[src/rtl/riscv_ifetch.sv]
// -----------------------------------------------------------------------------
// riscv_ifetch
//
// Instruction fetch unit. Issues word-aligned fetch requests to instruction
// memory, buffers in-order responses in a DEPTH-entry FIFO tagged with their
// PC, and hands them to the core. A redirect flushes the buffer and retargets
// fetching. Responses still in flight at that point are counted and dropped
// when they return. A misaligned redirect target parks the unit in an error
// state until an aligned redirect arrives.
//
// Parameters
//   RESET_PC  first fetch address after reset
//   DEPTH     buffer entries and maximum requests in flight (2, 4 or 8)
//
// Ports
//   clk, rst                          clock, synchronous active-high reset
//   imem_req_valid/ready/addr         fetch request channel
//   imem_rsp_valid/data               in-order read data, always accepted
//   instr_valid/ready/data/pc         instruction channel to the core
//   redirect_valid/pc                 branch/jump retarget from the core
//   fetch_err                         sticky misaligned-target flag
// -----------------------------------------------------------------------------
module riscv_ifetch #(
    parameter logic [31:0] RESET_PC = 32'h0000_0000,
    parameter int unsigned DEPTH    = 2
) (
    input  logic        clk,
    input  logic        rst,
    output logic        imem_req_valid,
    input  logic        imem_req_ready,
    output logic [31:0] imem_req_addr,
    input  logic        imem_rsp_valid,
    input  logic [31:0] imem_rsp_data,
    output logic        instr_valid,
    input  logic        instr_ready,
    output logic [31:0] instr_data,
    output logic [31:0] instr_pc,
    input  logic        redirect_valid,
    input  logic [31:0] redirect_pc,
    output logic        fetch_err
);

    localparam int unsigned CW = $clog2(DEPTH + 1);
    localparam int unsigned PW = $clog2(DEPTH);

    typedef enum logic [1:0] {BOOT, RUN, ERR} state_e;

    state_e        state_q;
    logic          fetch_err_q;
    logic [31:0]   fetch_pc_q, fetch_pc_d;
    logic [31:0]   rsp_pc_q, rsp_pc_d;
    logic [CW-1:0] outstanding_q, outstanding_d;
    logic [CW-1:0] discard_q, discard_d;
    logic [CW-1:0] count_q, count_d;
    logic [PW-1:0] rd_ptr_q, rd_ptr_d;
    logic [PW-1:0] wr_ptr_q, wr_ptr_d;
    logic [31:0]   fifo_pc_q   [DEPTH];
    logic [31:0]   fifo_data_q [DEPTH];

    logic          req_fire;
    logic          push;
    logic          pop;
    logic [CW:0]   in_use;
    logic          misaligned;

    // Credit covers both requests in flight and entries already buffered, so
    // every response is guaranteed a FIFO slot. A pop in the same cycle does
    // not free credit, which keeps the request path independent of instr_ready.
    assign in_use         = {1'b0, outstanding_q} + {1'b0, count_q};
    assign imem_req_valid = (state_q == RUN) && !redirect_valid
                            && (in_use < (CW+1)'(DEPTH));
    assign imem_req_addr  = fetch_pc_q;

    assign instr_valid    = (state_q != ERR) && (count_q != '0);
    assign instr_data     = fifo_data_q[rd_ptr_q];
    assign instr_pc       = fifo_pc_q[rd_ptr_q];
    assign fetch_err      = fetch_err_q;

    assign misaligned     = (redirect_pc[1:0] != 2'b00);
    assign req_fire       = imem_req_valid && imem_req_ready;
    // A redirect wins over pop and push in the same cycle.
    assign pop            = instr_valid && instr_ready && !redirect_valid;
    assign push           = imem_rsp_valid && !redirect_valid
                            && (state_q == RUN) && (discard_q == '0);

    always_comb begin
        // NOTE: every next-state value gets a default first so no path can
        // leave it unassigned and infer a latch.
        fetch_pc_d    = fetch_pc_q;
        rsp_pc_d      = rsp_pc_q;
        outstanding_d = outstanding_q;
        discard_d     = discard_q;
        count_d       = count_q;
        rd_ptr_d      = rd_ptr_q;
        wr_ptr_d      = wr_ptr_q;

        if (redirect_valid) begin
            fetch_pc_d    = redirect_pc;
            rsp_pc_d      = redirect_pc;
            // Everything still in flight after this cycle's response belongs
            // to the old stream; a response arriving now is dropped outright.
            outstanding_d = outstanding_q - CW'(imem_rsp_valid);
            discard_d     = outstanding_q - CW'(imem_rsp_valid);
            count_d       = '0;
            rd_ptr_d      = '0;
            wr_ptr_d      = '0;
        end else begin
            if (req_fire) begin
                fetch_pc_d = fetch_pc_q + 32'd4;
            end
            outstanding_d = outstanding_q + CW'(req_fire) - CW'(imem_rsp_valid);
            if (imem_rsp_valid && (discard_q != '0)) begin
                discard_d = discard_q - CW'(1);
            end
            if (push) begin
                rsp_pc_d = rsp_pc_q + 32'd4;
                wr_ptr_d = wr_ptr_q + PW'(1);
            end
            if (pop) begin
                rd_ptr_d = rd_ptr_q + PW'(1);
            end
            count_d = count_q + CW'(push) - CW'(pop);
        end
    end

    // NOTE: state registers use non-blocking assignments so every flop samples
    // the pre-edge values regardless of statement order.
    always_ff @(posedge clk) begin
        if (rst) begin
            state_q       <= BOOT;
            fetch_err_q   <= 1'b0;
            fetch_pc_q    <= RESET_PC;
            rsp_pc_q      <= RESET_PC;
            outstanding_q <= '0;
            discard_q     <= '0;
            count_q       <= '0;
            rd_ptr_q      <= '0;
            wr_ptr_q      <= '0;
        end else begin
            fetch_pc_q    <= fetch_pc_d;
            rsp_pc_q      <= rsp_pc_d;
            outstanding_q <= outstanding_d;
            discard_q     <= discard_d;
            count_q       <= count_d;
            rd_ptr_q      <= rd_ptr_d;
            wr_ptr_q      <= wr_ptr_d;

            case (state_q)
                BOOT: begin
                    // A misaligned target arriving in BOOT must not reach RUN.
                    if (redirect_valid && misaligned) begin
                        state_q     <= ERR;
                        fetch_err_q <= 1'b1;
                    end else begin
                        state_q     <= RUN;
                    end
                end
                RUN: begin
                    if (redirect_valid && misaligned) begin
                        state_q     <= ERR;
                        fetch_err_q <= 1'b1;
                    end
                end
                ERR: begin
                    if (redirect_valid && !misaligned) begin
                        state_q     <= RUN;
                        fetch_err_q <= 1'b0;
                    end
                end
                default: begin
                    state_q     <= BOOT;
                    fetch_err_q <= 1'b0;
                end
            endcase
        end
    end

    // NOTE: buffer storage has no reset; count_q gates every read, so stale
    // contents are never observed.
    always_ff @(posedge clk) begin
        if (push) begin
            fifo_pc_q[wr_ptr_q]   <= rsp_pc_q;
            fifo_data_q[wr_ptr_q] <= imem_rsp_data;
        end
    end

endmodule

[config.mk]
export PLATFORM = asap7
export DESIGN_NAME = riscv_ifetch
export DESIGN_NICKNAME = d
export VERILOG_FILES = /design/src/rtl/riscv_ifetch.sv
export SDC_FILE = /design/constraint.sdc
export NUM_CORES = 1
export LEC_CHECK = 0
export BUFFER_PORTS_ARGS = -buffer_cell BUFx3_ASAP7_75t_R
export CAP_MARGIN = 40
export CORE_MARGIN = 1
export CORE_UTILIZATION = 45
export CORNER = BC
export CTS_CLUSTER_DIAMETER = 50
export DETAILED_ROUTE_END_ITERATION = 16
export GPL_ROUTABILITY_DRIVEN = 0
export HOLD_SLACK_MARGIN = 6.0
export MAX_ROUTING_LAYER = M5
export PLACE_DENSITY = 0.65
export SYNTH_ARGS = -nofsm -noshare
export SYNTH_HDL_FRONTEND = slang
export SYNTH_SLANG_ARGS = --single-unit
export TNS_END_PERCENT = 100
[constraint.sdc]
# times in ps, capacitances in fF
create_clock -name clk -period 247 [get_ports clk]
set_input_delay 24.7 -clock clk [delete_from_list [all_inputs] [get_ports clk]]
set_output_delay 24.7 -clock clk [all_outputs]
set_load 10 [all_outputs]
After elaboration in Yosys (flattened, before gate mapping)
Memories as Yosys holds them, arrays and structs flattened. A register that Yosys moved wholly into a read port is not among the register bits.
Cells that the tools add are included.
Widths: inputs -> output; s select.
Word-level totals
  word-level logic and storage cells: 75
  memory bits (writable): 128
  bits in registers: 75
  memories: 2
  output and inout port bits: 99
  input port bits: 70
Memories
  fifo_data_q: depth 2, bits a word 32, read ports 1, clocked after memory_dff 1, write ports 1, line 58  | logic [31:0] fifo_data_q [DEPTH];
  fifo_pc_q: depth 2, bits a word 32, read ports 1, clocked after memory_dff 1, write ports 1, line 57  | logic [31:0] fifo_pc_q [DEPTH];
Cells by class
  add/subtract/negate cells: 11
  reductions and logical operators: 26
  equality and inequality tests: 6
  order comparisons: 1
  mux-type cells: 20
Operator list (count)
  $mux 32: 4
  $add 32x3->32 const B: 2
  $logic_and 1x1->1: 12
  $mux 2: 6
  $reduce_bool 2->1: 6
  $mux 1: 8
  $pmux 2 s3: 1
  $sub 2x1->2: 3
  $add 2x1->2: 2
  $logic_not 2->1: 2
  $ne 2x1->1 const B: 2
  $ne 2x2->1 const B: 2
  $reduce_and 2->1: 2
  $reduce_or 2->1: 2
  $add 2x2->3: 1
  $lt 3x2->1 const B: 1
  $add 1x1->1 const B: 2
  $eq 2x1->1 const B: 1
  $eq 2x2->1 const B: 1
  $logic_not 1->1: 2
  $pmux 1 s2: 1
  $sub 2x1->2 const B: 1

Longest topological paths before layout
Gate-level depths: netlist of run 1.
  word-level depth: 7
  gate-level depth with buffers: 8
  depth with buffers taken out: 6

Worst setup path before layout of run 1
Ideal clock, no wire load.
  path kind: register to register
  from: register fetch_pc_q[2] (netlist: imem_req_addr[2])
  to: register fetch_pc_q[23] (netlist: imem_req_addr[23])
  data arrival time: 207.2 ps
  data required time: 232.7 ps
  slack: 25.6 ps
  setup time: 14.3 ps
  clock period less this slack: 221.4 ps
  cell stages (with the launch flop): 7
  cell sequence: DFFHQNx1 -> OR3x1 -> BUFx6f -> OR5x1 -> OR4x1 -> OR5x1 -> NAND3x1
Between the ends
  word-level cells in the longest chain between the ends: 3
RTL lines
  from (decl): line 50  | logic [31:0] fetch_pc_q, fetch_pc_d;
  from (signal assigned): line 140  | fetch_pc_q <= fetch_pc_d;
  $add 32x3->32: line 109  | fetch_pc_d = fetch_pc_q + 32'd4;
  $mux 32: line 108  | if (req_fire) begin
  $mux 32: line 97  | if (redirect_valid) begin
Every way passes these cells. The select of a mux whose other input is x is not followed.
A chain may end at the register's enable or synchronous reset.

==> reports/qor.txt, run 1 <==
=================================================================================
Setup crit end kind                                                   output port
Slew Limit Headroom                                                         68.2%
Proportion of power drawn by combinational gates                            39.5%
Hold path depth                                                                 5
Critical path class                                                  register to output port
CP dominant cell by count                                            BUFx6f_ASAP7_75t_R
Seq pwr share                                                               36.9%
Via density per instance                                                     6.93
Post-route cell area                                                     196 um^2
WL M2                                                                     1.44 mm
Antenna Cells                                                                   0
Synthesized flop and latch total                                              202
Time the final worst path needs with I/O delays and setup                  242 ps
Highest routing layer actually used                                            M5
Post-synth top area cell                                             DFFHQNx1_ASAP7_75t_R
Beginning of the worst register-to-register path                     imem_req_addr[4]
Cell family with the largest share of critical-path delay              flip-flops
Count of buffers inserted at the top-level ports                              168
Final routed wirelength across all metal layers                           3.57 mm
Commonest cells post-synth                                           202 x DFFHQNx1_ASAP7_75t_R, 141 x OA21x2_ASAP7_75t_R, 139 x NAND2x1_ASAP7_75t_R
Setup Viol. Count Final                                                         0
Most used standard cell by instance count after synthesis            DFFHQNx1_ASAP7_75t_R
Longest Clk Path Bufs                                                           3
Net count after synthesis                                                    1270
RSZ-0062 raised after global routing                                         true
Total number of placement rows                                                 67
XOR/XNOR Fraction of Synth Area                                            0.970%
Standard cell core area                                                  328 um^2
Number of distinct library cells after synthesis                               38
Top Ports                                                                     169
Hold EP                                                              rsp_pc_q[26]
Filler Cells Inserted                                                        1739
Setup TNS                                                                    0 ps
Count of mapped cells out of synthesis                                       1200
Largest incremental delay on the critical path                              59 ps
Power density over the cells                                         24000 nW/um^2
Top FF cell, synth                                                   DFFHQNx1_ASAP7_75t_R
Number of violations of the max-capacitance limit                               0
Final clock skew                                                          5.54 ps
Worst r2r dst                                                        imem_req_addr[23]
H-Tree Depth                                                                    1
Num Clock Sinks                                                               202
Initial core utilization                                                    45.3%
Clock network latency to the later pin of the worst-skew pair               72 ps
Maximum clock rate                                                       4130 MHz
Startpoint type of the worst setup path                                  register
Status                                                               finished clean
DR WL/cell                                                                2.01 um
First-pass iteration count of the detailed router                               4
Wire length of the first global-routing pass                              5.49 mm
Worst Min Path Start                                                 redirect_pc[26]
Detailed placer's ending HPWL                                             2.33 mm
Path depth of the worst reg2reg path                                            6
M4 layer wire length in the routed design                                  355 um
Die outline height                                                        20.2 um
Pin count of the biggest net entering global routing                           66
Register clock-pin slew on the reported worst setup and hold paths          12 ps
Netlist area before placement                                            149 um^2
Fin nets                                                                     1692
Die ar.                                                                  407 um^2
Cts bufs inserted                                                              25
Cell with the largest stage delay on the worst path                  DFFHQNx3_ASAP7_75t_R
Share of synthesized registers carrying an async set or reset                  0%
Relative contribution of the clock network to total power                   23.7%
Part of the Yosys area used for sequential elements                         39.6%
Minimum setup slack after placement                                       25.7 ps
Remaining global-route overflow                                                 0
Slew @ Worst Pin                                                           102 ps
Required time of the critical path                                         222 ps
Critical Path Fanout Max                                                        6
Number of DRC violations after detailed-routing iteration 0                   247
Synth-to-Final Area Change                                                  31.6%
P_sw                                                                      1610 uW
Number of global-route vias before repair                                   11100
Via total after detailed routing                                            12300
Fraction of layout cells with a size suffix above 1                         47.4%
CTS root buffer                                                      BUFx4_ASAP7_75t_R
Endpoints failing hold                                                          0
Final core utilization                                                      59.7%
Buffers and inverters on the worst path                                         3
Area fraction in compound gates after synthesis                             24.3%
Synth Warn #                                                                    1
Cell area reported after detailed placement                              166 um^2
Crit path arrival time                                                     217 ps
Largest family of logic cells by synthesized area                    simple AND/OR/NAND/NOR gates
Leakage component of the power                                           0.132 uW
Global-route usage over all layers                                          13.1%
Worst ir drop on vdd                                                      5890 uV
List of cells traversed by the critical path                         BUFx6f -> BUFx12f -> NAND2x1 -> OA21x2 -> BUFx6f
Reg2reg setup slack                                                         11 ps
Synth area leaders                                                   DFFHQNx1_ASAP7_75t_R 40%, OA21x2_ASAP7_75t_R 9.7%, NAND2x1_ASAP7_75t_R 8.2%
Period utilization                                                          97.9%
Switching power as a share of total power                                   34.3%
Final max-slew violation count                                                  0
DR DRC count                                                                    0
Internal Dissipation                                                      3080 uW
Horizontal die dimension                                                  20.2 um
Mean post-synth cell area                                              0.124 um^2
Post-layout worst setup margin                                            5.07 ps
Area share of and/or/nand/nor cells after synthesis                         26.9%
Type of the most critical hold path                                  input pin to register
Fraction of the mapped netlist area in adder cells                             0%
M3 routed wirelength                                                      1.69 mm
Antenna-violating nets left                                                     0
Area share of the leading cell type in the synthesized netlist              39.6%
CTS tree                                                                    built
=================================================================================
==> sequential cells by signal (all words and copies together) (netlist names), named ones only <==
name,flops
outstanding_q,2
count_q,2
rd_ptr_q,1
rsp_pc_q,31
wr_ptr_q,1
imem_req_addr,31
fifo_data_q,64
state_q,2
fifo_pc_q,64
fetch_err,1
discard_q,2
==> worst min-delay path, cell delays in order <==
cell,delay [ps]
BUFx2_ASAP7_75t_R,11
BUFx3_ASAP7_75t_R,12
BUFx2_ASAP7_75t_R,14
AO32x1_ASAP7_75t_R,14
OA21x2_ASAP7_75t_R,16
==> cell type report <==
class | count | area [um^2] | area share, %
multi-input cells | 785 | 78.3 | 40.0
clock buffers | 43 | 6.42 | 3.28
inverters | 121 | 5.32 | 2.72
clock inverters | 1 | 0.117 | 0.0596
repair buffers | 487 | 42.8 | 21.9
flip-flops and latches | 202 | 58.9 | 30.1
well taps | 134 | 3.91 | 2.00
==> worst max path at each step <==
| stage | start | end | slack (ps) | cells after the start |
|---|---|---|---|---|
| finish | register | instr_data[12] | 5 | 5 |
| global route | register | instr_pc[20] | -5 | 5 |
| CTS | register | instr_data[27] | -5 | 4 |
| detailed placement | outstanding_q[0] | imem_req_addr[23] | 26 | 6 |
| global placement | outstanding_q[0] | imem_req_addr[23] | 27 | 6 |
| floorplan | imem_req_addr[2] | imem_req_addr[23] | 26 | 6 |
==> power groups by stage <==
stage	clock network, uW	logic (uW)	registers, uW
finish	1110	1850	1730
global route	1160	1910	1740
CTS	1120	1740	1720
detailed placement	0	1580	1760
global placement	0	1570	1760
floorplan	0	1230	1740
==> cells in the final DEF, fill, tap and decap left out, types with 10 or more instances in the layout <==
| master | Yosys | final |
|---|---|---|
| NOR2x1_ASAP7_75t_R | 63 | 62 |
| NAND2x2_ASAP7_75t_R | 1 | 10 |
| BUFx6f_ASAP7_75t_R | 2 | 47 |
| AO21x1_ASAP7_75t_R | 82 | 82 |
| BUFx3_ASAP7_75t_R | 4 | 166 |
| BUFx4f_ASAP7_75t_R | 0 | 20 |
| AND4x1_ASAP7_75t_R | 13 | 13 |
| DFFHQNx1_ASAP7_75t_R | 202 | 200 |
| BUFx8_ASAP7_75t_R | 0 | 22 |
| OR5x1_ASAP7_75t_R | 11 | 11 |
| OR3x1_ASAP7_75t_R | 59 | 59 |
| AND2x2_ASAP7_75t_R | 50 | 50 |
| OA21x2_ASAP7_75t_R | 141 | 141 |
| OR2x2_ASAP7_75t_R | 16 | 16 |
| AOI21x1_ASAP7_75t_R | 31 | 31 |
| AO32x1_ASAP7_75t_R | 34 | 34 |
| AND3x1_ASAP7_75t_R | 37 | 37 |
| NAND2x1_ASAP7_75t_R | 139 | 130 |
| OAI21x1_ASAP7_75t_R | 21 | 21 |
| INVx1_ASAP7_75t_R | 120 | 120 |
| BUFx2_ASAP7_75t_R | 86 | 263 |
| OR4x1_ASAP7_75t_R | 27 | 27 |
==> kinds of logic after synthesis <==
kind of cell	Yosys count
xor+xnor	9
compound gates	341
buf+inv	213
simple gates	435
flops	202
==> layer usage <==
metal	up-vias	track usage, %
M2	6584	24.7
M1	4933	-
M7	-	-
M3	674	20.2
M6	0	-
M5	0	1.72
M4	102	2.32
==> what timing repair did <==
item | in CTS | in global routing
hold endpoints to repair | 135 | 7
pin swaps | 0 | 1
gates resized for setup | 4 | 103
hold buffers | 249 | 7
cloned | 0 | 5
setup endpoints to repair | 57 | 64
setup buffers | 2 | 7
==> stage by stage <==
stage	hold slack, ps	instances	power (uW)
after CTS	6.03	1755	4580
after global placement	37.3	1460	3330
after global routing	6.00	1773	4800
final	8.34	1773	4690
after floorplan	27.0	1200	2970
after detailed placement	37.7	1460	3340
No activity file was read; power rests on OpenSTA's default activity.
==> run 2, diff against run 1 <==
--- a/config.mk
+++ b/config.mk
@@ -13,9 +13,11 @@
 export CTS_CLUSTER_DIAMETER = 50
 export DETAILED_ROUTE_END_ITERATION = 16
 export GPL_ROUTABILITY_DRIVEN = 0
-export HOLD_SLACK_MARGIN = 6.0
+export GPL_TIMING_DRIVEN = 0
+export HOLD_SLACK_MARGIN = 10.0
 export MAX_ROUTING_LAYER = M5
 export PLACE_DENSITY = 0.65
+export SETUP_SLACK_MARGIN = 5.0
 export SYNTH_ARGS = -nofsm -noshare
 export SYNTH_HDL_FRONTEND = slang
 export SYNTH_SLANG_ARGS = --single-unit
==> reports/qor.txt, run 2 (synthesized netlist as in run 1, its figures left out) <==
=====================================================================================
CTS root buffer                                                          BUFx4_ASAP7_75t_R
Remaining global-route overflow                                                     0
Number of global-route vias before repair                                       11900
M4 layer wire length in the routed design                                      372 um
DR WL/cell                                                                    2.09 um
Count of buffers inserted at the top-level ports                                  166
Final clock skew                                                              6.08 ps
Pin count of the biggest net entering global routing                               13
Via total after detailed routing                                                12600
Maximum clock rate                                                           4200 MHz
M3 routed wirelength                                                          1.86 mm
Die outline height                                                            20.2 um
Final routed wirelength across all metal layers                               3.83 mm
Critical Path Fanout Max                                                            7
Status                                                                   finished clean
Fraction of layout cells with a size suffix above 1                             48.6%
Die ar.                                                                      407 um^2
H-Tree Depth                                                                        1
Startpoint type of the worst setup path                                      register
Synth-to-Final Area Change                                                      31.0%
Via density per instance                                                         6.86
Period utilization                                                              96.4%
DR DRC count                                                                        0
Post-layout worst setup margin                                                8.98 ps
Minimum setup slack after placement                                           6.37 ps
Required time of the critical path                                             222 ps
Top Ports                                                                         169
Power density over the cells                                             22900 nW/um^2
Global-route usage over all layers                                              14.4%
Setup crit end kind                                                       output port
Type of the most critical hold path                                      input pin to register
Fin nets                                                                         1754
Initial core utilization                                                        45.3%
Highest-count cells in the layout ignoring fill and taps                 356 x BUFx2_ASAP7_75t_R, 201 x DFFHQNx1_ASAP7_75t_R, 187 x BUFx3_ASAP7_75t_R
Number of violations of the max-capacitance limit                                   0
Longest Clk Path Bufs                                                               3
Total number of placement rows                                                     67
First-pass iteration count of the detailed router                                   4
Detailed placer's ending HPWL                                                 2.68 mm
CTS tree                                                                        built
Slew Limit Headroom                                                             80.2%
Setup Viol. Count Final                                                             0
Leakage component of the power                                               0.128 uW
Largest registers ranked by flip-flop count                              fifo_data_q: 64 flops, fifo_pc_q: 64 flops
Worst hold slack                                                              12.6 ps
Final max-slew violation count                                                      0
Time the final worst path needs with I/O delays and setup                      238 ps
RSZ-0062 raised after global routing                                             true
Most frequent standard cell in the layout excluding fill and tap cells   BUFx2_ASAP7_75t_R
Crit path arrival time                                                         213 ps
Endpoints failing hold                                                              0
Num Clock Sinks                                                                   202
WL M2                                                                         1.50 mm
Antenna-violating nets left                                                         0
Register clock-pin slew on the reported worst setup and hold paths              12 ps
Worst ir drop on vdd                                                          5470 uV
Number of DRC violations after detailed-routing iteration 0                       236
Critical path class                                                      register to output port
Standard cell core area                                                      328 um^2
Cts bufs inserted                                                                  25
Clock network latency to the later pin of the worst-skew pair                   73 ps
Slew @ Worst Pin                                                              63.5 ps
Setup TNS                                                                        0 ps
Wire length of the first global-routing pass                                  5.92 mm
Antenna Cells                                                                       0
Horizontal die dimension                                                      20.2 um
=====================================================================================
==> run 2: worst paths after layout <==
path	from	to	slack [ps]	cells past startpoint
setup / recovery	state_q[1]	imem_req_valid	9	6
hold / removal	redirect_pc[30]	imem_req_addr[30]	13	5
setup reg to reg	imem_req_addr[4]	imem_req_addr[23]	10	6
hold reg to reg	fifo_pc_q[0][16]	fifo_pc_q[0][16]	38	1
==> run 2: metrics by stage <==
stage                     cells  instance area [um^2]  total power, uW  util (%)
after floorplan            1200                   149             2970         -
after global placement     1500                   167             3340      51.0
after detailed placement   1500                   167             3340      51.0
after CTS                  1817                   193             4460      58.9
after global routing       1830                   195             4570      59.4
final                      1830                   195             4460      59.4
==> run 2: final cells by class <==
class	count	area, um^2
fillers	1807	133
clock inverters	1	0.0729
repair buffers	457	36.2
plain buffers	92	7.51
flip-flops and latches	202	58.9
well taps	134	3.91
clock buffers	38	5.39
multi-input cells	785	77.7
inverters	121	5.32
==> run 2: critical path, cell delays in order (launching register included) <==
cell and delay [ps]:
DFFHQNx1_ASAP7_75t_R 36, BUFx3_ASAP7_75t_R 15, INVx2_ASAP7_75t_R 6, OR5x1_ASAP7_75t_R 37, INVx2_ASAP7_75t_R 10, BUFx6f_ASAP7_75t_R 15
BUFx12f_ASAP7_75t_R 16
==> run 2: power breakdown <==
| part | total, uW | switching [uW] | internal (uW) |
|---|---|---|---|
| sequential | 1720 | 169 | 1550 |
| combinational | 1760 | 956 | 802 |
| clock | 980 | 443 | 536 |
| total | 4460 | 1570 | 2890 |
==> run 2: repair_timing <==
| action | CTS | global route |
|---|---|---|
| endpoints found under the setup margin | 57 | 74 |
| hold buffers | 276 | 0 |
| setup buffers | 2 | 13 |
| pin swaps | 1 | 3 |
| gates resized for setup | 12 | 23 |
| hold endpoints to repair | 137 | 0 |
==> run 2: layer usage <==
metal / vias up / share of wire, % / track usage (%)
M1: 5052 / - / -
M2: 6698 / 39 / 26.0
M3: 689 / 49 / 23.3
M4: 116 / 9.7 / 2.35
M5: 0 / 2.7 / 2.03
M6: 0 / 0 / -
M7: - / 0 / -
==> run 3, diff against run 2 <==
--- a/config.mk
+++ b/config.mk
@@ -7,7 +7,8 @@
 export LEC_CHECK = 0
 export BUFFER_PORTS_ARGS = -buffer_cell BUFx3_ASAP7_75t_R
 export CAP_MARGIN = 40
-export CORE_MARGIN = 1
+export CORE_ASPECT_RATIO = 0.8
+export CORE_MARGIN = 1.5
 export CORE_UTILIZATION = 45
 export CORNER = BC
 export CTS_CLUSTER_DIAMETER = 50
==> reports/qor.txt, run 3 (synthesized netlist as in run 1, its figures left out) <==
=====================================================================================
Status                                                                   finished clean
Slew @ Worst Pin                                                              71.7 ps
Final routed wirelength across all metal layers                               4.06 mm
DR WL/cell                                                                    2.25 um
Critical Path Fanout Max                                                            6
Leakage component of the power                                               0.127 uW
Longest Clk Path Bufs                                                               3
Final max-slew violation count                                                      0
Final clock skew                                                              5.84 ps
First-pass iteration count of the detailed router                                   4
Startpoint type of the worst setup path                                      register
Via density per instance                                                         7.12
Initial core utilization                                                        46.0%
Die ar.                                                                      450 um^2
Highest-count cells in the layout ignoring fill and taps                 344 x BUFx2_ASAP7_75t_R, 201 x DFFHQNx1_ASAP7_75t_R, 183 x BUFx3_ASAP7_75t_R
Largest registers ranked by flip-flop count                              fifo_data_q: 64 flops, fifo_pc_q: 64 flops
Worst ir drop on vdd                                                         10800 uV
Total number of placement rows                                                     59
Wire length of the first global-routing pass                                  6.20 mm
Endpoints failing hold                                                              0
RSZ-0062 raised after global routing                                             true
Detailed placer's ending HPWL                                                 2.88 mm
Synth-to-Final Area Change                                                      30.3%
Num Clock Sinks                                                                   202
Required time of the critical path                                             222 ps
Number of global-route vias before repair                                       11800
Number of violations of the max-capacitance limit                                   0
Cts bufs inserted                                                                  24
Via total after detailed routing                                                12800
Die outline height                                                            19.3 um
Antenna Cells                                                                       0
Highest routing layer actually used                                                M5
M3 routed wirelength                                                          1.79 mm
Antenna-violating nets left                                                         0
H-Tree Depth                                                                        1
Period utilization                                                              96.2%
Fin nets                                                                         1738
Pin count of the biggest net entering global routing                               12
Time the final worst path needs with I/O delays and setup                      238 ps
Global-route usage over all layers                                              13.9%
Power density over the cells                                             23300 nW/um^2
Crit path arrival time                                                         213 ps
WL M2                                                                         1.68 mm
M4 layer wire length in the routed design                                      397 um
Standard cell core area                                                      323 um^2
Filler Cells Inserted                                                            1806
Worst hold slack                                                              13.2 ps
Setup Viol. Count Final                                                             0
Count of buffers inserted at the top-level ports                                  166
Slew Limit Headroom                                                             77.6%
Final Power                                                                   4520 uW
Register clock-pin slew on the reported worst setup and hold paths              13 ps
Setup TNS                                                                        0 ps
Critical path class                                                      register to output port
Remaining global-route overflow                                                     0
CTS tree                                                                        built
Maximum clock rate                                                           4210 MHz
CTS root buffer                                                          BUFx4_ASAP7_75t_R
Clock network latency to the later pin of the worst-skew pair                   72 ps
Most frequent standard cell in the layout excluding fill and tap cells   BUFx2_ASAP7_75t_R
Fraction of layout cells with a size suffix above 1                             48.1%
Number of DRC violations after detailed-routing iteration 0                       244
Type of the most critical hold path                                      input pin to register
Top Ports                                                                         169
DR DRC count                                                                        0
Horizontal die dimension                                                      23.3 um
Setup crit end kind                                                       output port
=====================================================================================
==> run 3: changes by cell type in the layout (fill, tap and decap cells not counted), sizes merged <==
cell,previous run,this run
BUF,587,574
==> run 3: metal layers <==
layer  vias to the layer above  track usage, %
M3                         780            20.1
M6                           0               -
M4                         170            2.12
M1                        5023               -
M5                           0            2.80
M2                        6855            27.0
M7                           -               -
==> run 3: per-stage QoR <==
stage	utilization, %	cell area (um^2)	setup WS (ps)	cells
finish	59.9	194	9.39	1801
global placement	51.6	167	4.68	1484
detailed placement	51.6	167	5.26	1484
CTS	59.5	193	-1.35	1792
global route	59.9	194	0.124	1801
floorplan	-	149	25.6	1200
==> run 3: repair_timing <==
action                                  4_1_cts  5_1_grt
pin swaps                                     3        2
resized for setup                            14       22
endpoints found under the hold margin       136        3
setup buffers                                 4        7
hold buffers                                263        2
endpoints found under the setup margin       58       77
==> run 3: worst paths after layout <==
check / startpoint / to / slack (ps) / cells past startpoint
max: count_q[0] / imem_req_valid / 9 / 6
min: imem_rsp_data[20] / fifo_data_q[0][20] / 13 / 6
max reg2reg: imem_req_addr[2] / imem_req_addr[23] / 10 / 6
min reg2reg: fifo_pc_q[0][6] / fifo_pc_q[0][6] / 38 / 1
==> run 3: power by group <==
part / internal [uW] / switching, uW
sequential: 1550 / 169
combinational: 799 / 964
clock: 581 / 454
==> run 3: area by class of cell <==
type / instances / area (um^2) / share of cell area (%)
timing repair buffer: 442 / 35.0 / 18.1
multi-input combinational: 785 / 77.7 / 40.1
tap: 118 / 3.44 / 1.77
clock inverter: 1 / 0.0729 / 0.0376
clock buffer: 40 / 5.83 / 3.01
sequential: 202 / 58.9 / 30.4
inverter: 121 / 5.31 / 2.74
buffer: 92 / 7.61 / 3.93
==> run 3: worst max-delay path: stages (launching register included) <==
cell                  delay [ps]
DFFHQNx1_ASAP7_75t_R          36
BUFx3_ASAP7_75t_R             14
NOR2x1_ASAP7_75t_R             8
OR5x1_ASAP7_75t_R             39
INVx2_ASAP7_75t_R             10
BUFx6f_ASAP7_75t_R            15
BUFx12f_ASAP7_75t_R           15
